==> src/rtl/csd2bin_pipe.sv <==
// Pipelined CSD-to-binary converter with valid/ready flow control.
// Each stage decodes one chunk of digits and adds it into a running signed sum.
module csd2bin_pipe #(
    parameter int W      = 8,
    parameter int STAGES = 2
) (
    input  logic             clk,
    input  logic             rst,
    input  logic             in_valid,
    output logic             in_ready,
    input  logic [2*W-1:0]   x,
    output logic             out_valid,
    input  logic             out_ready,
    output logic [W:0]       y,
    output logic             ovf,
    output logic             err
);
    localparam int C = (W + STAGES - 1) / STAGES;

    // Chain between stages: index k is the input of stage k, index STAGES the output.
    logic [STAGES:0][W:0]         sum_c;
    logic [STAGES:0]              err_c;
    logic [STAGES:0]              vld_c;
    logic [STAGES-1:0][2*W-1:0]   dig_c;
    logic                         adv;

    // Single global stall: the whole pipe moves only when the output slot can drain.
    assign adv      = !out_valid || out_ready;
    assign in_ready = adv;

    assign sum_c[0] = '0;
    assign err_c[0] = 1'b0;
    assign vld_c[0] = in_valid;
    assign dig_c[0] = x;

    for (genvar k = 0; k < STAGES; k++) begin : g_stage
        localparam int LO = (k * C < W) ? k * C : W;
        localparam int HI = ((k + 1) * C < W) ? (k + 1) * C : W;

        logic [W:0] sum_d, sum_q;
        logic       err_d, err_q;
        logic       vld_q;

        always_comb begin
            sum_d = sum_c[k];
            err_d = err_c[k];
            for (int i = LO; i < HI; i++) begin
                case (dig_c[k][2*i +: 2])
                    2'b01:   sum_d = sum_d + ((W+1)'(1) << i);
                    2'b10:   sum_d = sum_d - ((W+1)'(1) << i);
                    2'b11:   err_d = 1'b1;
                    default: ;
                endcase
            end
        end

        always_ff @(posedge clk) begin
            if (rst) begin
                sum_q <= '0;
                err_q <= 1'b0;
                vld_q <= 1'b0;
            end else if (adv) begin
                sum_q <= sum_d;
                err_q <= err_d;
                vld_q <= vld_c[k];
            end
        end

        assign sum_c[k+1] = sum_q;
        assign err_c[k+1] = err_q;
        assign vld_c[k+1] = vld_q;

        if (k < STAGES - 1) begin : g_fwd
            logic [2*W-1:0] dig_q;
            always_ff @(posedge clk) begin
                if (rst)      dig_q <= '0;
                else if (adv) dig_q <= dig_c[k];
            end
            assign dig_c[k+1] = dig_q;
        end else begin : g_last
            // Overflow is judged on the final sum and registered alongside y.
            logic ovf_q;
            always_ff @(posedge clk) begin
                if (rst)      ovf_q <= 1'b0;
                else if (adv) ovf_q <= sum_d[W] ^ sum_d[W-1];
            end
            assign ovf = ovf_q;
        end
    end

    assign y         = sum_c[STAGES];
    assign err       = err_c[STAGES];
    assign out_valid = vld_c[STAGES];

endmodule

==> config.mk <==
export PLATFORM = asap7
export DESIGN_NAME = csd2bin_pipe
export DESIGN_NICKNAME = d
export VERILOG_FILES = /design/src/rtl/csd2bin_pipe.sv
export SDC_FILE = /design/constraint.sdc
export NUM_CORES = 1
export LEC_CHECK = 0
export BUFFER_PORTS_ARGS = -buffer_cell BUFx3_ASAP7_75t_R
export CAP_MARGIN = 15
export CELL_PAD_IN_SITES_DETAIL_PLACEMENT = 1
export CELL_PAD_IN_SITES_GLOBAL_PLACEMENT = 1
export CORE_MARGIN = 2.5
export CORE_UTILIZATION = 30
export CORNER = TC
export DETAILED_ROUTE_END_ITERATION = 7
export MAX_ROUTING_LAYER = M5
export PLACE_DENSITY = 0.65
export SYNTH_ARGS = -nofsm -noshare
export SYNTH_HDL_FRONTEND = slang
export SYNTH_SLANG_ARGS = --single-unit
==> constraint.sdc <==
# times in ps, capacitances in fF
create_clock -name clk -period 720 [get_ports clk]
set_clock_uncertainty 15 [all_clocks]
set_input_delay 144 -clock clk [delete_from_list [all_inputs] [get_ports clk]]
set_output_delay 144 -clock clk [all_outputs]
set_load 5 [all_outputs]
======== Word level (Yosys, flattened, before mapping) ========
Cells that the tools add are included.
operators by class
  $add $sub $neg .......................... 14
  equality and inequality tests ........... 24
  multiplexer cells ....................... 16
  bitwise logic cells ..................... 1
  reductions and logical operators ........ 2
operators with widths
  operator               number
  $pmux W9 S2            8
  $eq A2 B2 Y1 const B   16
  $eq A2 B1 Y1 const B   8
  $add A9 B2 Y9 const B  1
  $add A9 B3 Y9 const B  1
  $add A9 B4 Y9 const B  1
  $add A9 B5 Y9 const B  1
  $add A9 B6 Y9 const B  1
  $add A9 B7 Y9 const B  1
  $add A9 B8 Y9 const B  1
  $sub A9 B2 Y9 const B  1
  $sub A9 B3 Y9 const B  1
  $sub A9 B4 Y9 const B  1
  $sub A9 B5 Y9 const B  1
  $sub A9 B6 Y9 const B  1
  $sub A9 B7 Y9 const B  1
  $sub A9 B8 Y9 const B  1
  $mux W1                8
  $logic_not A1 Y1       1
  $logic_or A1 B1 Y1     1
  $xor A1 B1 Y1          1
word-level totals
  register bits after elaboration ......... 39
  bits of input ports ..................... 20
  output and inout port bits .............. 13
  word-level logic and storage cells ...... 65

======== Depth between registers and ports, before layout ========
Gate-level depths: netlist (run 1).
  depth in word-level cells ............... 9
  depth in mapped cells ................... 9
  mapped depth without buffers ............ 9

======== Least setup slack after synthesis (run 1) ========
No wires, ideal clock.
  path kind ............................... input -> output
  start point ............................. input out_ready
  end point ............................... output in_ready
  arrival ................................. 218.9 ps
  data required time ...................... 561.0 ps
  path slack .............................. 342.1 ps
  stages on the path ...................... 3
  path buffers ............................ 1
  cell sequence ........................... NOR2x2 > INVx1 > BUFx2
on the way
  cells in the longest elaborated chain, start to end .. 1
RTL lines
  element             line  source
  start: declaration  13    input logic out_ready,
  $logic_or A1 B1 Y1  28    assign adv = !out_valid || out_ready;
  end: declaration    10    output logic in_ready,
No other way between the ends.

======== Worst setup path in the final report (run 1) ========
Ends and elaborated chain as after synthesis.

==> run summary, run 1 <==
The maximum number of pins on one net before global-route repair is 35. The number of filler instances in the final layout came out at 392. The core outline area is between 60 and 70 um2. The fraction of power spent switching nets is between 20% and 30%.

The fraction of final layout cells with drive strength greater than 1 is a little under half. The area added between synthesis and finish came out at 22.64%. The number of detailed-route iterations in the first pass is 4.

The HPWL after detailed placement is between 300 and 400 um. The simple-gate share of the synthesized area came out at between 10% and 20%. Internal power comes to 0.07548 mW. The adder-cell share of the synthesized area came out at roughly 4.2%. The longest clock path from root to sink contains 2 buffers.

The per-cell via count in the routed design came out at approximately 5.5. The clock sink total came out at 27. The launching element type of the critical path is an input port. The overall overflow remaining after global route is 0.

The number of cells in the finished layout apart from fillers is between 200 and 250. The width of the die came out at approximately 13 um. The part of the Yosys area used for sequential elements is between 40% and 50%. The post-placement cell count came out at approximately 230. The number of diodes came out at 0.

The number of design rule violations left after detail routing is 0. The overall power consumption is roughly 0.11 mW. The number of buffers added to fix hold violations after cts is 0.

The number of buffers inserted by port buffering is 32. The logic gate share of total power is 28.1%. The fraction of the mapped netlist area in compound gates came out at approximately 24%. The quantity of gates resized following cts is 0. Timing would allow up to 2278 MHz. In this run the worst hold path is classified as register to register. The aggregate global-route resource usage is 3.839%. In the final layout, flip-flops and latches occupy slightly below 8 um2. The hold violation count in the final report is 0. After synthesis, the largest family of logic cells by area is compound AO/OA/AOI/OAI gates. The synthesized design spends more area on one cell type than any other, namely DFFHQNx1.

In the synthesized netlist, the number of instances is roughly 140. Counting flops with an async set or reset pin after synthesis yields a share of 0%. The top cell type's share of synthesized area came out at roughly two fifths. After routing, the total negative slack on setup checks comes to 0 ps. The wire length of the first global-routing pass came out at about 640 um. Once layout is done, the placed cells without fillers occupy ~24 um2. The number of clock buffers inserted by TritonCTS came out at 3.

At the worst endpoint, the arrival time is 280 ps. The share of the synthesized netlist area taken by xor and xnor gates came out at approximately 5%. In this run the tightest slew margin relative to its limit is approximately 58%. The total via count in the routed design is 1268. For this block, the initial DRC count from the detailed router was 47. At the end of the flow, the number of nets in the layout was 196. After detailed placement, the total cell area comes to roughly 23 um2. For the pin with the worst max-slew slack, the measured transition is between 100 and 150 ps. The post-CTS setup repair buffer count is 0. The average detailed-routed wire length per instance is 1.707 um. The maximum net fanout on the critical path came out at 34. The TritonCTS clock tree is done. The least setup slack across all paths after layout is ~280 ps.

The congestion estimate from routability-driven global placement came to 0.5393. The register bit total from synthesis is 27. The routed wire length came out at roughly 390 um. In this run the power spent charging and discharging nets is between 0.03 and 0.04 mW. Once detail routing completed, the nets flagged for antenna violations numbered 0. The number of global-route vias before repair is 1332.

Setup repair after global routing left no endpoint under its margin. Once the floorplan was initialized, standard cells occupied a little over 30% of the core. The most used flip-flop cell after synthesis is DFFHQNx1.

The number of H-tree branching levels came out at 1. The post-layout minimum cycle time is approximately 440 ps. The average cell area after synthesis is 0.1370 um2. The worst setup path is captured at an output port. The worst-skew pair later-pin latency is 52 ps. The max-slew violation total from the final report came to 0. The setup slack after placement is ~280 ps. Of the total power, the clock network draws between 20% and 30%.

The power density over the cells is around 4500 nW/um2. The leakage component of the power is between 15 and 20 nW. The floorplan row count came out at 29. The worst vdd rail ir drop is between 0.8 and 0.9 mV. The clock tree root driver cell is BUFx2.

The floorplan step defined a die boundary enclosing ~170 um2. The cell area after synthesis came out at a little under 20 um2. The count of maximum capacitance violations is 0. The number of warnings printed during yosys synthesis came out at 1. The share of total power dissipated in sequential elements is around half. The number of distinct library cell variants in the gate-level netlist after synthesis is 28. The net count after synthesis is about 170. Data on the critical path is required at its endpoint by 561 ps. The multi-input combinational cell area is 9.871 um2. Dividing the final minimum period by the clock period gives around 60%. The setup path with the least slack is of type input port to output port. The overall die height is 13.05 um. After synthesis, the cell types taking the most area are DFFHQNx1 40%, OA211x2 13%, NAND2x1 8.1%. The register clock-pin slew on the reported worst setup and hold paths is around 45 ps. The I/O pin count is 33. The flow ran to the end, and the final reports show no timing, DRC or antenna violations. Setup violations remaining at the end of the flow were counted as 0.
## layer usage
metal  wire length, um  up-vias  global-route usage (%)
M1                   -      526                       -
M5                  27        0                   1.354
M3                 176       50                   5.268
M6                   0        0                       -
M2                 142      669                   5.929
M4                  45       23                   1.992
M7                   0        -                       -
## cell usage after synthesis, types with 2 or more instances
| cell type | instances |
|---|---|
| FAx1 | 4 |
| OA31x2 | 2 |
| OR3x1 | 3 |
| XNOR2x2 | 4 |
| NAND2x1 | 18 |
| AOI21x1 | 2 |
| INVx1 | 24 |
| OA21x2 | 2 |
| NAND3x1 | 2 |
| OR2x2 | 4 |
| DFFHQNx1 | 27 |
| XOR2x2 | 2 |
| NOR2x2 | 2 |
| BUFx2 | 7 |
| AO221x1 | 2 |
| AND2x2 | 2 |
| OAI21x1 | 3 |
| OA211x2 | 22 |
## layout by cell type, fill, tap and decap left out, types with 3 or more instances in the layout
cell type  count
BUFx2          3
BUFx3         33
DFFHQNx1      27
FAx1           4
INVx1         24
NAND2x1       18
OA211x2       22
OAI21x1        3
OR2x2          4
OR3x1          3
XNOR2x2        4
## flip-flops by register name, indices dropped and copies added (netlist names)
signal               count
err                      1
g_stage.err_q            1
g_stage.g_fwd.dig_q      8
g_stage.sum_q            5
g_stage.vld_q            1
out_valid                1
ovf                      1
y                        9
## metrics by stage
| step | utilization (%) | hold WS, ps |
|---|---|---|
| finish | 38.12 | 38.92 |
| floorplan | - | 38.99 |
| global placement | 37.44 | 39.97 |
| global route | 38.12 | 41.62 |
| detailed placement | 37.44 | 40.42 |
| CTS | 38.12 | 39.35 |
## worst paths after layout
kind | endpoint | cells after the start | from | slack (ps)
max reg2reg | err | 6 | out_valid | 396
max | in_ready | 4 | out_ready | 281
min reg2reg | out_valid | 1 | g_stage[0].vld_q | 39
min | out_valid | 1 | g_stage[0].vld_q | 39
## final cells by class
type / instances / area share (%)
flip-flops and latches: 27 / 33.01
inverters: 25 / 4.645
repair buffers: 33 / 12.10
multi-input cells: 82 / 41.38
well taps: 58 / 7.090
clock buffers: 4 / 1.773
## power by group through the flow
stage	logic, mW	clock network [mW]	registers (mW)
after global routing	0.0318	0.0256	0.0535
after CTS	0.0305	0.0243	0.0532
after floorplan	0.0228	0	0.0547
final	0.0300	0.0237	0.0531
after detailed placement	0.0305	0	0.0551
after global placement	0.0302	0	0.0550
## worst max-delay path, cell delays in order
cell and delay (ps):
BUFx3 16, NOR2x2 59, INVx1 28, BUFx3 31
## cell families (layout without fill, tap and decap cells)
kind of cell / Yosys count / count (layout)
XOR/XNOR: 6 / 6
buffers and inverters: 33 / 62
adder cells (fa/ha/maj): 4 / 4
flip-flops: 27 / 27
AND/OR/NAND/NOR: 35 / 35
AO/OA/AOI/OAI: 37 / 37
Power figures use the tool's default switching activity.
==> inputs of run 2 (changes only) <==
--- a/config.mk
+++ b/config.mk
@@ -14,7 +14,7 @@
 export CORNER = TC
 export DETAILED_ROUTE_END_ITERATION = 7
 export MAX_ROUTING_LAYER = M5
-export PLACE_DENSITY = 0.65
+export PLACE_DENSITY = 0.67
 export SYNTH_ARGS = -nofsm -noshare
 export SYNTH_HDL_FRONTEND = slang
 export SYNTH_SLANG_ARGS = --single-unit
==> constraint.sdc (replaced) <==
# times in ps, capacitances in fF
create_clock -name clk -period 390 [get_ports clk]
set_clock_uncertainty 15 [all_clocks]
set_input_delay 78 -clock clk [delete_from_list [all_inputs] [get_ports clk]]
set_output_delay 78 -clock clk [all_outputs]
set_load 5 [all_outputs]
==> run 2 against run 1 <==
Against the previous run: non-clock buffer count increased by 1; worst hold slack lost 21 ps; largest power group unchanged; first-iteration DRC count shrank 57%; flip-flop and latch count unchanged; sequential power increased by 84%; critical path depth decreased by 1; register-to-register slack worse by 320 ps; combinational power grew 86%; final area increased by 1.3%; clock power increased to 2.5 times the previous value; final cell count up 0.44%.
==> run summary, run 2 (synthesized netlist as in run 1, its figures left out) <==
The flow ran to the end, and the final reports show no timing, DRC or antenna violations. The count of maximum capacitance violations came out at 0. The worst register-to-register path ends at y[7]. The worst vdd rail ir drop came out at 1.784 mV. After detailed routing, the average wire length per cell comes to 1.765 um. The clock passes through at most 2 buffers. The number of buffers added to fix hold violations after cts is 0. Internal power comes to around 0.15 mW.

The total via count in the routed design came out at roughly 1300. The data arrival at the endpoint of the critical path is between 200 and 250 ps. In this run, the clock network consumes between 20% and 30% of the power.

The maximum number of pins on one net before global-route repair is 34. The fraction of final layout cells with drive strength greater than 1 is 47.09%. The overall overflow remaining after global route came out at 0. Data on the critical path is required at its endpoint by 297 ps. The post-layout minimum cycle time is 333.1 ps. The number of cells in the finished layout apart from fillers came out at 230. The worst setup path is launched from a register. In the final timing run, aggregate negative setup slack is 0 ps. The quantity of gates resized following cts is 0. The routed wire length is between 400 and 500 um. The sequential share of power came out at 45.9%. Summing internal, switching and leakage power gives ~0.21 mW. At the end of the flow, the number of nets in the layout was about 200. The startpoint of the worst hold path is rst. The number of design rule violations left after detail routing is 0. Port buffering added 32 buffers. The count of final setup violators came out at 0. At the later pin of the worst-skew pair, clock insertion delay measures approximately 53 ps. STA classifies the critical path endpoint as an output port. The least setup slack across all paths after layout came out at 56.87 ps. The number of global-route vias before repair came out at approximately 1300. The worst reg-to-reg setup slack is approximately 80 ps. The core region is about 63 um2. The I/O pin count is 33. The type of the worst min-delay path is input port to register.

The max-slew violation total from the final report is 0. The wire length of the first global-routing pass is between 600 and 700 um. The hold violation count in the final report came out at 0. Along the worst hold path, the cell count comes to 2. The register clock-pin slew on the reported worst setup and hold paths came out at between 40 and 50 ps. The HPWL after detailed placement came out at 316.7 um.

The per-cell via count in the routed design is around 5.6. The worst hold slack after final layout came out at 18.08 ps. The aggregate global-route resource usage is 3.920%. In the layout the commonest cells are 34 x BUFx3, 27 x DFFHQNx1, 24 x INVx1. Leaving out fill and tap cells, the most frequent cell in the layout is BUFx3.

The clock sink total came out at 27. The first TritonRoute pass finished after 2 iterations. The die covers approximately 170 um2. The logic gate share of total power is 26.1%.

In this run the remaining antenna-violating nets after routing total 0. The initial standard-cell utilization of the core came out at between 30% and 40%. The maximum net fanout on the critical path came out at 15. In this run, placement finished with an instance count of 226. In this run the clock root is driven by a BUFx2. The count of cells along the worst register-to-register path is 5. The number of H-tree branching levels is 1. Setup repair after global routing left no endpoint under its margin. Net switching is between 20% and 30% of the power. The kind of critical path is register to output port. The width of the die came out at 13.05 um. The setup slack after placement came out at approximately 84 ps. The number of clock buffers inserted by TritonCTS is 3.

TritonCTS built the clock tree. The transition at the pin with the smallest max-transition slack is roughly 130 ps. The leakage component of the power is slightly below 20 nW. The number of diodes is 0. Power spread over the standard cell area amounts to between 8000 and 9000 nW/um2. The final critical-path share of the clock period is a little under nine tenths. The area added between synthesis and finish is 24.29%. The worst pin sits at a relative slew slack of 58.57%. The startpoint identified for the worst register-to-register timing path is g_stage[0].g_fwd.dig_q[8]. The overall die height is approximately 13 um.

The floorplan row count came out at 29. The first routing iteration left 20 violations. The register with the most flip-flops in the layout has 9 of them. The analysis attributes to net switching a power of between 0.05 and 0.06 mW. At the end of routability-driven placement, the weighted congestion stood at roughly 0.54.

The post-CTS setup repair buffer count came out at 0. The top achievable clock speed came out at roughly 3000 MHz. For hold timing, the worst endpoint is out_valid.
run 2: power by group through the flow:
stage                     registers [mW]  logic, mW  clock network (mW)
after floorplan                    0.101     0.0420                   0
after global placement             0.102     0.0558                   0
after detailed placement           0.102     0.0563                   0
after CTS                         0.0981     0.0565              0.0611
after global routing              0.0986     0.0586              0.0634
final                             0.0979     0.0557              0.0597
run 2: cell type report:
cell class                 instances  area (um2)
clock buffer                       4      0.6561
fill                             392       38.40
inverter                          25       1.108
multi-input combinational         82       9.871
sequential                        27       7.873
tap                               58       1.691
timing repair buffer              34       2.974
run 2: per-stage QoR:
stage | instance area (um2) | util (%)
6_report | 24.17 | 38.63
4_1_cts | 24.17 | 38.63
3_5_place_dp | 23.52 | 37.58
5_1_grt | 24.17 | 38.63
2_1_floorplan | 19.45 | -
3_3_place_gp | 23.52 | 37.58
run 2: worst max path at each step:
stage / endpoint / from / depth (start not counted)
after floorplan: y[7] / g_stage[0].g_fwd.dig_q[8] / 5
after CTS: in_ready / out_valid / 3
after global placement: y[7] / g_stage[0].g_fwd.dig_q[8] / 5
after global routing: in_ready / out_valid / 3
final: in_ready / out_valid / 3
after detailed placement: g_stage[0].sum_q[3] / x[0] / 9
run 2: per-layer routing:
metal  track usage, %  wire, um  vias to the layer above
M5              1.644        31                        0
M3              5.735       184                       47
M6                  -         0                        0
M1                  -         -                      528
M4              1.755        38                       19
M2              5.667       151                      701
M7                  -         0                        -
run 2: worst max-delay path: stages, from the launching register on:
cell and delay [ps]:
DFFHQNx1 70, NOR2x2 17, INVx1 56, BUFx3 43
==> inputs of run 3 (changes only) <==
--- a/config.mk
+++ b/config.mk
@@ -15,6 +15,7 @@
 export DETAILED_ROUTE_END_ITERATION = 7
 export MAX_ROUTING_LAYER = M5
 export PLACE_DENSITY = 0.67
+export RECOVER_POWER = 25
 export SYNTH_ARGS = -nofsm -noshare
 export SYNTH_HDL_FRONTEND = slang
 export SYNTH_SLANG_ARGS = --single-unit
==> run 3 against run 2 <==
Against the previous run: sequential share of layout area hardly changed; wire length stayed put; first-iteration DRC count stayed put; final cell count stayed put; worst hold slack stayed put; die area stayed put; final area hardly changed; largest power group unchanged.
==> run summary, run 3 (synthesized netlist as in run 1, its figures left out) <==
The total via count in the routed design came out at 1295. The maximum net fanout on the critical path came out at 15. The worst-case headroom to the max-slew limit is between 50% and 60%. The hold violation count in the final report came to 0. Summing all flip-flop and latch instances after layout gives approximately 8 um2. The worst setup path is captured at an output port.

The setup slack after placement is ~84 ps. The average detailed-routed wire length per instance came out at 1.765 um. The fraction of final layout cells with drive strength greater than 1 is 47.09%. The number of filler instances in the final layout is between 300 and 400. After legalization and detailed placement, the total HPWL measured approximately 320 um. The overall overflow remaining after global route came out at 0. The multi-input combinational cell area came out at around 9.9 um2. The worst hold path belongs to the class input port to register.

The violation count after the first detailed-routing iteration is 20. The top achievable clock speed is roughly 3000 MHz. In the global route stage, overall resource usage came out at 3.920%. The final design instance area without fill came out at approximately 24 um2. The length of routed M3 wiring is 184 um. The highest cell delay on the worst timing path is about 70 ps. The I/O pin count came out at 33. The slowest library cell on the worst path is DFFHQNx1. CTS placed an instance of BUFx2 at the clock tree root. The sum of negative setup slack is 0 ps.

The number of buffers added to fix hold violations after cts is 0. The number of global-route vias before repair came out at 1332. The signal on the critical path passes through NOR2x2, INVx1, BUFx3. At the pin with the least slew margin, the transition time is around 130 ps. The floorplan step set the die height to between 10 and 15 um.

The data arrival at the endpoint of the critical path is roughly 240 ps. For this configuration, the core starts out at a cell density of approximately 31%. The worst-skew pair later-pin latency came out at 53 ps. The overall power consumption is about 0.21 mW. The floorplan row count is 29. The run finished with clean final reports. The count of final setup violators is 0. The maximum count of clock buffers along a single path is 2. The number of flip-flops in the largest register came out at 9. The routability congestion estimate is 0.5358. In the layout the commonest cells are 33 x BUFx3, 27 x DFFHQNx1, 24 x INVx1. In the routed layout, each cell is associated on average with a via count of between 5 and 6. The number of clock buffers inserted by TritonCTS came out at 3. In this run the cell area measured after placement is roughly 24 um2. The maximum number of pins on one net before global-route repair came out at 34.

The TritonCTS clock tree is done. The area added between synthesis and finish came out at 24.21%. Setup repair after global routing left no endpoint under its margin. The max-slew violation total from the final report came to 0. The final layout contains routed wiring with a total length of 406 um. The number of design rule violations left after detail routing is 0. The post-CTS setup repair buffer count came out at 0. Post-CTS repair changed the size of 0 cells.

The register clock-pin slew on the reported worst setup and hold paths is between 40 and 50 ps. The worst hold slack after final layout came out at around 18 ps. The width of the die came out at ~13 um. In this run the critical register-to-register path is launched from g_stage[0].g_fwd.dig_q[8]. Buffers placed on the I/O ports in this run total 32. The worst-case IR drop observed on VDD is approximately 1.8 mV. After detailed routing, the M4 layer carries about 38 um of wire. The final critical path takes up between 80 and 90% of the cycle.

The core region is approximately 63 um2. STA classifies the critical path startpoint as a register. In this run the most critical hold path is launched from rst. The launching element of the worst setup path is out_valid. The number of detailed-route iterations in the first pass is 2. STA puts the critical path data required time at between 200 and 300 ps. The net count of the finished layout is about 200.

The detailed router put a total of 151 um of wire on M2. The die area is between 150 and 200 um2. The leakage component of the power came out at just under 20 nW. The power density over the cells is 8831 nW/um2. The count of maximum capacitance violations came out at 0. The number of H-tree branching levels came out at 1. The worst setup path is of the register to output port kind. The number of routed nets with antenna violations came out at 0.

The clock sink total is 27. The number of diodes is 0. The most frequent standard cell in the layout excluding fill and tap cells is BUFx3. The post-layout minimum cycle time is roughly 330 ps.

Setup slack on the critical path of the routed design comes to 57.22 ps. The wire length of the first global-routing pass is roughly 650 um.
[run 3: cell count changes in the layout (fill, tap and decap cells not counted)]
cell   before  now
BUFx2       3    4
BUFx3      34   33
[run 3: final timing paths]
path	cells after the start	endpoint	slack (ps)
setup / recovery	3	in_ready	57
hold / removal	2	out_valid	18
setup reg to reg	5	y[7]	79
hold reg to reg	1	out_valid	40
[run 3: worst max-delay path, delay by kind of cell (launching register included)]
kind | cells | cell delay [ps]
flops | 1 | 70
buf+inv | 2 | 98
simple gates | 1 | 17
[run 3: area by class of cell]
class / count / area share [%]
clock buffer: 4 / 2.716
inverter: 25 / 4.587
multi-input combinational: 82 / 40.86
tap: 58 / 7.001
sequential: 27 / 32.59
timing repair buffer: 34 / 12.25
[run 3: through the flow]
step	util (%)	instances
3_5_place_dp	37.58	226
4_1_cts	38.63	230
6_report	38.61	230
2_1_floorplan	-	142
5_1_grt	38.61	230
3_3_place_gp	37.58	226
[run 3: power by group]
group,switching [mW],internal (mW)
sequential,0.00619,0.0917
clock,0.0264,0.0334
combinational,0.0267,0.0289
total,0.0593,0.154
[run 3: metal layers]
layer | GRT usage [%] | share of wire [%]
M2 | 5.667 | 37
M3 | 5.735 | 45
M4 | 1.755 | 9.4
M5 | 1.644 | 7.6
M6 | - | 0
M7 | - | 0
